**config.mk**
```make
export PLATFORM = asap7
export DESIGN_NAME = ft245s_modport
export DESIGN_NICKNAME = d
export VERILOG_FILES = /design/src/rtl/ft245s_pkg.sv /design/src/rtl/ft245s_fifo.sv /design/src/rtl/ft245s_modport.sv
export SDC_FILE = /design/constraint.sdc
export NUM_CORES = 1
export LEC_CHECK = 0
export ABC_AREA = 1
export BUFFER_PORTS_ARGS = -buffer_cell BUFx3_ASAP7_75t_R
export CAP_MARGIN = 20
export CORE_UTILIZATION = 52
export CORNER = WC
export DETAILED_ROUTE_END_ITERATION = 10
export PLACE_DENSITY = 0.68
export SETUP_SLACK_MARGIN = 5.0
export SKIP_LAST_GASP = 1
export SYNTH_ARGS = -nofsm -noshare
export SYNTH_HDL_FRONTEND = slang
export SYNTH_SLANG_ARGS = --single-unit
```
**constraint.sdc**
```tcl
# times in ps, capacitances in fF
create_clock -name clk -period 680 [get_ports clk]
set_input_delay 136 -clock clk [delete_from_list [all_inputs] [get_ports clk]]
set_output_delay 136 -clock clk [all_outputs]
set_load 5 [all_outputs]
```
**src/rtl/ft245s_pkg.sv**
```systemverilog
`default_nettype none
// ============================================================================
//  Module      : ft245s_pkg
//  Description : State encoding for the FT245-style host bus controller.
//  Revision    : 1.0 - initial release
// ============================================================================
package ft245s_pkg;

    typedef enum logic [2:0] {
        IDLE   = 3'd0,
        RD_OE  = 3'd1,
        RD     = 3'd2,
        RD_END = 3'd3,
        WR     = 3'd4
    } state_t;

endpackage
`default_nettype wire

```
**src/rtl/ft245s_fifo.sv**
```systemverilog
`default_nettype none
// ============================================================================
//  Module      : ft245s_fifo
//  Description : Synchronous first-word-fall-through FIFO with full, empty
//                and free-slot outputs. DEPTH must be a power of two.
//  Revision    : 1.0 - initial release
// ============================================================================
module ft245s_fifo #(
    parameter int DATA_W = 32,
    parameter int DEPTH  = 16
) (
    input  logic                     clk,
    input  logic                     rst,
    input  logic                     i_push,
    input  logic [DATA_W-1:0]        i_push_data,
    input  logic                     i_pop,
    output logic [DATA_W-1:0]        o_head,
    output logic                     o_full,
    output logic                     o_empty,
    output logic [$clog2(DEPTH):0]   o_free
);

    localparam int               c_AW      = $clog2(DEPTH);
    localparam logic [c_AW:0]    c_DEPTH_W = (c_AW + 1)'(DEPTH);
    localparam logic [c_AW-1:0]  c_PTR_ONE = c_AW'(1);
    localparam logic [c_AW:0]    c_CNT_ONE = (c_AW + 1)'(1);

    logic [DATA_W-1:0] r_mem [DEPTH];
    logic [c_AW-1:0]   r_wr_ptr;
    logic [c_AW-1:0]   r_rd_ptr;
    logic [c_AW:0]     r_count;
    logic              w_push;
    logic              w_pop;

    // Requests are ignored when they cannot be honoured, so callers may be sloppy
    assign w_push  = i_push && !o_full;
    assign w_pop   = i_pop && !o_empty;
    assign o_head  = r_mem[r_rd_ptr];
    assign o_full  = (r_count == c_DEPTH_W);
    assign o_empty = (r_count == '0);
    assign o_free  = c_DEPTH_W - r_count;

    // Storage array, written at the tail; contents need no reset
    always_ff @(posedge clk) begin
        if (w_push) begin
            r_mem[r_wr_ptr] <= i_push_data;
        end
    end

    // Pointer and occupancy bookkeeping
    always_ff @(posedge clk or posedge rst) begin
        if (rst) begin
            r_wr_ptr <= '0;
            r_rd_ptr <= '0;
            r_count  <= '0;
        end else begin
            if (w_push) begin
                r_wr_ptr <= r_wr_ptr + c_PTR_ONE;
            end
            if (w_pop) begin
                r_rd_ptr <= r_rd_ptr + c_PTR_ONE;
            end
            case ({w_push, w_pop})
                2'b10:   r_count <= r_count + c_CNT_ONE;
                2'b01:   r_count <= r_count - c_CNT_ONE;
                default: r_count <= r_count;
            endcase
        end
    end

endmodule
`default_nettype wire

```
**src/rtl/ft245s_modport.sv**
```systemverilog
`default_nettype none
// ============================================================================
//  Module      : ft245s_modport
//  Description : FT245-style synchronous host bus controller. Bridges the
//                host strobe bus to a pair of valid/ready user streams through
//                an rx and a tx FIFO. Reads take priority over writes.
//  Revision    : 1.0 - initial release
// ============================================================================
module ft245s_modport #(
    parameter int DATA_W     = 32,
    parameter int FIFO_DEPTH = 16
) (
    input  logic              clk,
    input  logic              rst,
    input  logic              rxfn,
    input  logic              txen,
    input  logic [DATA_W-1:0] din,
    output logic [DATA_W-1:0] dout,
    output logic              rdn,
    output logic              wrn,
    output logic              oen,
    output logic [DATA_W-1:0] rx_data,
    output logic              rx_valid,
    input  logic              rx_ready,
    input  logic [DATA_W-1:0] tx_data,
    input  logic              tx_valid,
    output logic              tx_ready
);

    import ft245s_pkg::*;

    localparam int            c_AW       = $clog2(FIFO_DEPTH);
    // A read burst never lets the rx FIFO drop below one free slot
    localparam logic [c_AW:0] c_MIN_FREE = (c_AW + 1)'(2);
    // Free count when exactly one word remains in the tx FIFO
    localparam logic [c_AW:0] c_ONE_USED = (c_AW + 1)'(FIFO_DEPTH - 1);

    state_t            r_state;
    logic [DATA_W-1:0] r_dout;

    logic              w_rx_push;
    logic              w_rx_pop;
    logic              w_rx_full;
    logic              w_rx_empty;
    logic [c_AW:0]     w_rx_free;
    logic [c_AW:0]     w_rx_free_after;

    logic              w_tx_push;
    logic              w_tx_pop;
    logic              w_tx_full;
    logic              w_tx_empty;
    logic              w_tx_last;
    logic [c_AW:0]     w_tx_free;
    logic [DATA_W-1:0] w_tx_head;

    assign w_rx_push       = (r_state == RD) && !rdn && !rxfn && !w_rx_full;
    assign rx_valid        = !w_rx_empty;
    assign w_rx_pop        = rx_valid && rx_ready;
    // Pops in the same cycle are ignored here, so this errs on the safe side
    assign w_rx_free_after = w_rx_free - (c_AW + 1)'(w_rx_push);

    assign tx_ready        = !w_tx_full;
    assign w_tx_push       = tx_valid && tx_ready;
    assign w_tx_pop        = (r_state == WR) && !wrn && !txen;
    // The word being consumed is the last one and nothing refills behind it
    assign w_tx_last       = (w_tx_free == c_ONE_USED) && !w_tx_push;

    // While writing the bus shows the FIFO head; otherwise the last word sent
    assign dout            = (r_state == WR) ? w_tx_head : r_dout;

    ft245s_fifo #(
        .DATA_W (DATA_W),
        .DEPTH  (FIFO_DEPTH)
    ) u_rx_fifo (
        .clk         (clk),
        .rst         (rst),
        .i_push      (w_rx_push),
        .i_push_data (din),
        .i_pop       (w_rx_pop),
        .o_head      (rx_data),
        .o_full      (w_rx_full),
        .o_empty     (w_rx_empty),
        .o_free      (w_rx_free)
    );

    ft245s_fifo #(
        .DATA_W (DATA_W),
        .DEPTH  (FIFO_DEPTH)
    ) u_tx_fifo (
        .clk         (clk),
        .rst         (rst),
        .i_push      (w_tx_push),
        .i_push_data (tx_data),
        .i_pop       (w_tx_pop),
        .o_head      (w_tx_head),
        .o_full      (w_tx_full),
        .o_empty     (w_tx_empty),
        .o_free      (w_tx_free)
    );

    // Bus sequencer: strobes and the held dout value are all registered here
    always_ff @(posedge clk or posedge rst) begin
        if (rst) begin
            r_state <= IDLE;
            rdn     <= 1'b1;
            wrn     <= 1'b1;
            oen     <= 1'b1;
            r_dout  <= '0;
        end else begin
            case (r_state)
                IDLE: begin
                    if (!rxfn && (w_rx_free >= c_MIN_FREE)) begin
                        oen     <= 1'b0;
                        r_state <= RD_OE;
                    end else if (!txen && !w_tx_empty) begin
                        wrn     <= 1'b0;
                        r_state <= WR;
                    end
                end
                RD_OE: begin
                    rdn     <= 1'b0;
                    r_state <= RD;
                end
                RD: begin
                    if (rxfn || (w_rx_free_after < c_MIN_FREE)) begin
                        rdn     <= 1'b1;
                        r_state <= RD_END;
                    end
                end
                RD_END: begin
                    // Host bus turnaround: oen released before any write
                    oen     <= 1'b1;
                    r_state <= IDLE;
                end
                WR: begin
                    // Only a consumed word may end the burst or let a read in
                    if (w_tx_pop) begin
                        r_dout <= w_tx_head;
                        if (w_tx_last || !rxfn) begin
                            wrn     <= 1'b1;
                            r_state <= IDLE;
                        end
                    end
                end
                default: begin
                    rdn     <= 1'b1;
                    wrn     <= 1'b1;
                    oen     <= 1'b1;
                    r_state <= IDLE;
                end
            endcase
        end
    end

endmodule
`default_nettype wire

```
==> impl_metrics.env, run 1 <==
export IMPL_status="complete, but fails checks"
export IMPL_violations="setup timing"
export IMPL_ys_seq_area_share_pct=41.7
export IMPL_clock_path_buffers=3
export IMPL_m3_length_mm=9.06
export IMPL_rr_worst_depth=6
export IMPL_drt_iter0_drc=873
export IMPL_io_buffers=138
export IMPL_finalClockSkew_ps=14.9
export IMPL_diodes=0
export IMPL_postCtsHoldBufs=0
export IMPL_synth_distinct_cells=34
export IMPL_power_leakage_nw=10000
export IMPL_hpwl_mm=10.3
export IMPL_cp_max_fo=5
export IMPL_synthFlopType="DFFHQNx1"
export IMPL_stdcell_area_um2=840
export IMPL_synth_top_area_cell="DFFHQNx1"
export IMPL_drv_slew=0
export IMPL_period_needed_ps=756
export IMPL_critical_path_class="reg -> out"
export IMPL_power_density_nw_per_um2=9310
export IMPL_dp_cells=6159
export IMPL_die_h_um=40.6
export IMPL_cts_tree="done"
export IMPL_drv_cap=0
export IMPL_h_tree_depth=3
export IMPL_power_frac_seq_pct=37.2
export IMPL_rrSetupSlack_ps=26
export IMPL_io_pins=139
export IMPL_power_internal_w=0.00503
export IMPL_grt_pass1_vias=44600
export IMPL_via_per_inst=7.93
export IMPL_cp_start_kind="register"
export IMPL_fmax_mhz=1320
export IMPL_syn_area_per_cell_um2=0.131
export IMPL_max_stage_delay_ps=101
export IMPL_yosysMostFrequentCell="NAND2x1"
export IMPL_area_growth_pct=8.41
export IMPL_drtPass1Iterations=5
export IMPL_combPwrFrac_pct=48.2
export IMPL_yosys_register_bits=1088
export IMPL_grt_pass1_wl_mm=26.1
export IMPL_place_gp_congestion=0.547
export IMPL_preCtsSetupSlack_ps=26.7
export IMPL_synth_common_cells="1125 x NAND2x1, 1057 x OAI21x1, 1024 x DFFHQNx1, 617 x INVx1, 535 x AO21x1"
export IMPL_start_util_pct=52.4
export IMPL_core_um2=1480
export IMPL_crit_end="dout[21]"
export IMPL_startpoint="u_tx_fifo.r_rd_ptr[1]$_DFFE_PP0P_"
export IMPL_grt_use_total_pct=12.6
export IMPL_synth_top_area_share_pct=38.5
export IMPL_syn_instance_count=5913
export IMPL_clk_pin_slew_worst_paths_ps=24
export IMPL_async_flop_share_pct=5.88
export IMPL_worstMarginPinSlew_ps=254
export IMPL_timing_rr_start="r_state[2]$_DFFE_PP0P_"
export IMPL_final_nets=6133
export IMPL_finalSetupViolations=64
export IMPL_wl_mm=17.7
export IMPL_netlist_area_um2=775
export IMPL_dr_wl_m4_mm=1.62
export IMPL_layout_drive_gt1_share_pct=15.6
export IMPL_path_cells="BUFx3 -> NOR2x2 -> BUFx6f -> BUFx12f -> AO22x2 -> OR3x1 -> AND2x2 -> AOI21x1 -> AOI21x1 -> BUFx3"
export IMPL_cpMaxStageDelayCell="DFFASRHQNx1"
export IMPL_hold_path_class="in -> async"
export IMPL_die_w_um=40.6
export IMPL_drc_errors=0
export IMPL_insertion_delay_ps=148
export IMPL_clockPowerShare_pct=14.6
export IMPL_dpl_cell_area_um2=776
export IMPL_grt_overflow_total=0
export IMPL_p_sw_w=0.00278
export IMPL_crit_required_ps=544
export IMPL_wl_m2_mm=6.72
export IMPL_synthTopCellsByArea="DFFHQNx1 39%, OAI21x1 16%, NAND2x1 13%"
export IMPL_grt_start_max_net_pins=69
export IMPL_cts_sinks=1088
export IMPL_rsz0062_at_grt="yes"
export IMPL_rows=142
export IMPL_final_cells=6461
export IMPL_root_buffer="BUFx8"
export IMPL_cp_end_kind="primary output"
export IMPL_swShare_pct=35.6
export IMPL_fill_cells=7560
export IMPL_wl_per_cell_um=2.74
export IMPL_finalHoldViolations=0
export IMPL_die_area_um2=1650
export IMPL_ir_worst_vdd_mv=3.34
export IMPL_timing_rr_end="r_dout[3]$_DFFE_PP0P_"
export IMPL_yosysWarnings=1
export IMPL_cts_buffers=66
export IMPL_cp_data_arrival_time_ps=620
export IMPL_period_share_pct=111
export IMPL_routed_via_count=51200
export IMPL_maxSlewHeadroom_pct=20.6
export IMPL_setup_ws_ps=-76.2
export IMPL_ant_nets=0
[cell type report]
class	instances	area (um^2)	area share (%)
multi-input cells	3672	378	45.0
flip-flops and latches	1088	323	38.4
repair buffers	547	71.2	8.47
inverters	619	27.7	3.30
clock buffers	98	25.1	2.99
well taps	356	10.4	1.24
tie cells	64	2.80	0.333
clock inverters	15	1.62	0.193
repair inverters	2	0.379	0.0451
[kinds of logic (layout without fill, tap and decap cells)]
family	Yosys count	in the layout	share of synthesized area, %
AOI/OAI and AO/OA	2144	2144	31.0
xor gates and xnor gates	20	20	0.414
adders and majority gates	3	3	0.0790
buffers and inverters	1152	1281	9.68
DFF	1088	1088	41.7
other	1	64	0.00564
and+or+nand+nor	1505	1505	17.2
[power by group through the flow]
stage	Clock, W	Combinational, W	Sequential [W]
2_1_floorplan	0	0.00277	0.00293
3_5_place_dp	0	0.00321	0.00297
4_1_cts	0.00115	0.00366	0.00291
5_1_grt	0.00119	0.00394	0.00294
3_3_place_gp	0	0.00319	0.00296
6_report	0.00114	0.00377	0.00291
[registers in the layout, summed over array words and instances (netlist names)]
register,cells
u_tx_fifo.r_count,5
r_state,3
u_rx_fifo.r_rd_ptr,4
u_rx_fifo.r_mem,512
u_rx_fifo.r_count,5
r_dout,32
u_tx_fifo.r_mem,512
u_tx_fifo.r_wr_ptr,4
u_rx_fifo.r_wr_ptr,4
wrn,1
rdn,1
u_tx_fifo.r_rd_ptr,4
oen,1
[cell usage in the layout (no fill, tap or decap), drive strengths merged, types with 71 or more instances in the layout]
cell,netlist,layout
AO21,535,535
DFFHQN,1024,1024
AOI221,71,71
BUF,533,645
OR3,81,81
NAND2,1130,1130
OAI21,1057,1057
INV,619,635
OA21,169,169
NOR2,163,163
AOI21,220,220
[metal layers]
layer	global-route usage, %	vias up
M1	-	19500
M6	0	0
M2	29.7	29100
M5	1.90	2
M4	2.08	232
M7	0	-
M3	27.2	2452
[through the flow]
| stage | hold WS (ps) | power, W | setup TNS, ps | util [%] |
|---|---|---|---|---|
| 3_5_place_dp | 75.5 | 0.00618 | 0 | 52.5 |
| 6_report | 23.3 | 0.00782 | -3445 | 56.8 |
| 4_1_cts | 13.0 | 0.00772 | -4051 | 56.3 |
| 2_1_floorplan | 72.8 | 0.00571 | 0 | - |
| 5_1_grt | 16.5 | 0.00808 | -5254 | 56.8 |
| 3_3_place_gp | 74.6 | 0.00615 | 0 | 52.5 |
[what timing repair did]
| action | in CTS | in global routing |
|---|---|---|
| pin swaps | 82 | 90 |
| setup endpoints to repair | 64 | 66 |
| resized for setup | 405 | 97 |
| gates cloned | 62 | 18 |
| setup buffers | 72 | 49 |
[worst min-delay path by stage]
stage,cells past startpoint,endpoint,start
global placement,1,u_rx_fifo.r_mem[9][19]$_DFFE_PP_,u_rx_fifo.r_mem[9][19]$_DFFE_PP_
finish,2,r_state[0]$_DFFE_PP0P_,rst
floorplan,1,u_rx_fifo.r_mem[12][10]$_DFFE_PP_,u_rx_fifo.r_mem[12][10]$_DFFE_PP_
CTS,2,r_state[0]$_DFFE_PP0P_,rst
global route,2,r_state[0]$_DFFE_PP0P_,rst
detailed placement,1,u_rx_fifo.r_mem[8][22]$_DFFE_PP_,u_rx_fifo.r_mem[8][22]$_DFFE_PP_
[critical path, delay by kind of cell (launching register included)]
kind            cells  cell delay (ps)
buf+inv             4              162
simple gates        3              103
flops               1              101
compound gates      3              100
Power figures use the tool's default switching activity.
==> inputs of run 2 (changes only) <==
- CORE_UTILIZATION: 52 -> 45
- PLACE_DENSITY: 0.68 -> 0.61
- SETUP_SLACK_MARGIN: 5.0 -> default
==> run 2 against run 1 <==
The run still ends with setup timing unresolved. Final cell count about the same. Largest cell class unchanged. Critical path depth down 1. Maximum frequency down 5.5%. Power down 1.1%. Non-clock buffer count down 30. Hold slack worse by 7.1 ps. Clock power about the same. Global-route usage down 1.7 points. Via count down 1.2%. Core utilization down 8.0 points.
==> impl_metrics.env, run 2 (synthesis results as in run 1) <==
export IMPL_status="complete, but fails checks"
export IMPL_violations="setup timing"
export IMPL_place_gp_congestion=0.548
export IMPL_cts_tree="done"
export IMPL_whs_ps=16.2
export IMPL_final_common_cell="NAND2x1"
export IMPL_power_leakage_nw=9890
export IMPL_cts_sinks=1088
export IMPL_rows=153
export IMPL_h_tree_depth=2
export IMPL_critical_path_class="reg -> out"
export IMPL_final_nets=6098
export IMPL_final_util_pct=48.8
export IMPL_max_stage_delay_ps=94
export IMPL_root_buffer="BUFx8"
export IMPL_die_w_um=43.5
export IMPL_dp_cells=6179
export IMPL_grt_use_total_pct=10.9
export IMPL_maxSlewHeadroom_pct=21.5
export IMPL_power_density_nw_per_um2=9260
export IMPL_drv_slew=0
export IMPL_path_cells="BUFx6f -> BUFx8 -> AO21x1 -> AO21x1 -> AND4x1 -> NOR2x1 -> NOR2x2 -> AOI21x1 -> BUFx3"
export IMPL_grt_pass1_vias=44600
export IMPL_fmax_mhz=1250
export IMPL_layout_drive_gt1_share_pct=15.2
export IMPL_finalClockSkew_ps=21.5
export IMPL_cp_max_fo=65
export IMPL_p_total_w=0.00773
export IMPL_period_needed_ps=800
export IMPL_rsz0062_at_grt="yes"
export IMPL_drt_iter0_drc=682
export IMPL_seq_area_um2=323
export IMPL_multi_input_area_um2=378
export IMPL_diodes=0
export IMPL_wl_per_cell_um=2.74
export IMPL_critical_path_most_common_cell="AO21x1"
export IMPL_ir_worst_vdd_mv=4.07
export IMPL_drc_errors=0
export IMPL_cp_start_kind="register"
export IMPL_die_h_um=43.5
export IMPL_grt_overflow_total=0
export IMPL_drv_cap=0
export IMPL_clk_pin_slew_worst_paths_ps=26
export IMPL_hold_path_class="in -> async"
export IMPL_start_util_pct=45.3
export IMPL_cp_data_arrival_time_ps=664
export IMPL_area_growth_pct=7.82
export IMPL_grt_pass1_wl_mm=26.2
export IMPL_finalHoldViolations=0
export IMPL_hpwl_mm=10.4
export IMPL_crit_required_ps=544
export IMPL_ant_nets=0
export IMPL_period_share_pct=118
export IMPL_finalSetupViolations=64
export IMPL_core_um2=1710
export IMPL_cts_buffers=61
export IMPL_io_buffers=138
export IMPL_final_cells=6459
export IMPL_mostFrequentLayoutCells="1125 x NAND2x1, 1057 x OAI21x1, 1024 x DFFHQNx1"
export IMPL_drtPass1Iterations=4
export IMPL_grt_start_max_net_pins=80
export IMPL_io_pins=139
export IMPL_die_area_um2=1890
export IMPL_worstMarginPinSlew_ps=251
export IMPL_cp_end_kind="primary output"
export IMPL_via_per_inst=7.84
export IMPL_clock_path_buffers=3
export IMPL_routed_via_count=50600
export IMPL_insertion_delay_ps=169
export IMPL_setup_ws_ps=-120
export IMPL_largestRegisters="u_rx_fifo.r_mem x512, u_tx_fifo.r_mem x512, r_dout x32"
export IMPL_fill_cells=8586
export IMPL_cpMaxStageDelayCell="DFFASRHQNx1"
export IMPL_wl_mm=17.7
-- run 2: worst max-delay path: cells and delay by family, from the launching register on --
kind | cells | cell delay, ps
AOI/OAI and AO/OA | 3 | 121
DFF | 1 | 94
buffers and inverters | 3 | 133
and+or+nand+nor | 3 | 87
-- run 2: layer usage --
metal  part of all wire [%]  global-route usage, %  routed length, um
M7                        0                      0                  0
M6                        0                      0                  0
M5                      2.4                   1.75                418
M4                      7.1                   1.72               1250
M3                       50                   23.5               8910
M2                       40                   26.0               7100
-- run 2: repair_timing --
item | in CTS | in global routing
setup endpoints to repair | 64 | 65
endpoints found under the hold margin | 22 | 0
gates resized for setup | 343 | 72
hold buffers | 1 | 0
cloned | 50 | 11
pin swaps | 76 | 61
setup buffers | 62 | 50
-- run 2: per-stage QoR --
stage	setup TNS, ps	setup slack [ps]	instance area, um^2
finish	-5170	-120	836
global route	-6956	-137	836
CTS	-5719	-115	828
detailed placement	0	17.9	776
global placement	0	16.9	776
floorplan	0	7.93	778
-- run 2: final timing paths --
| path | from | end | slack (ps) | cells after the start |
|---|---|---|---|---|
| worst max register to register | u_tx_fifo.r_count[3]$_DFFE_PP0P_ | u_tx_fifo.r_count[2]$_DFFE_PP0P_ | 26 | 12 |
| worst min register to register | u_rx_fifo.r_mem[3][20]$_DFFE_PP_ | u_rx_fifo.r_mem[3][20]$_DFFE_PP_ | 75 | 1 |
| max in group asynchronous | rst | r_dout[4]$_DFFE_PP0P_ | 479 | 4 |
| worst max-delay path | u_tx_fifo.r_rd_ptr[0]$_DFFE_PP0P_ | dout[3] | -120 | 9 |
| worst min-delay path | rst | r_state[1]$_DFFE_PP0P_ | 16 | 3 |
| min in group clk | din[4] | u_rx_fifo.r_mem[0][4]$_DFFE_PP_ | 31 | 3 |
-- run 2: layout make-up --
class                           count  share of cell area [%]
Sequential cell                  1088                    38.6
Timing Repair Buffer              517                    7.83
Tap cell                          383                    1.34
Clock buffer                       95                    2.92
Clock inverter                     19                   0.330
Timing Repair inverter              2                  0.0332
Multi-Input combinational cell   3672                    45.3
Inverter                          619                    3.30
Tie cell                           64                   0.335
-- run 2: report_power, final --
part,total (W),switching [W],internal [W]
Sequential,0.00290,0.000295,0.00261
Clock,0.00115,0.000542,0.000609
Combinational,0.00368,0.00192,0.00175
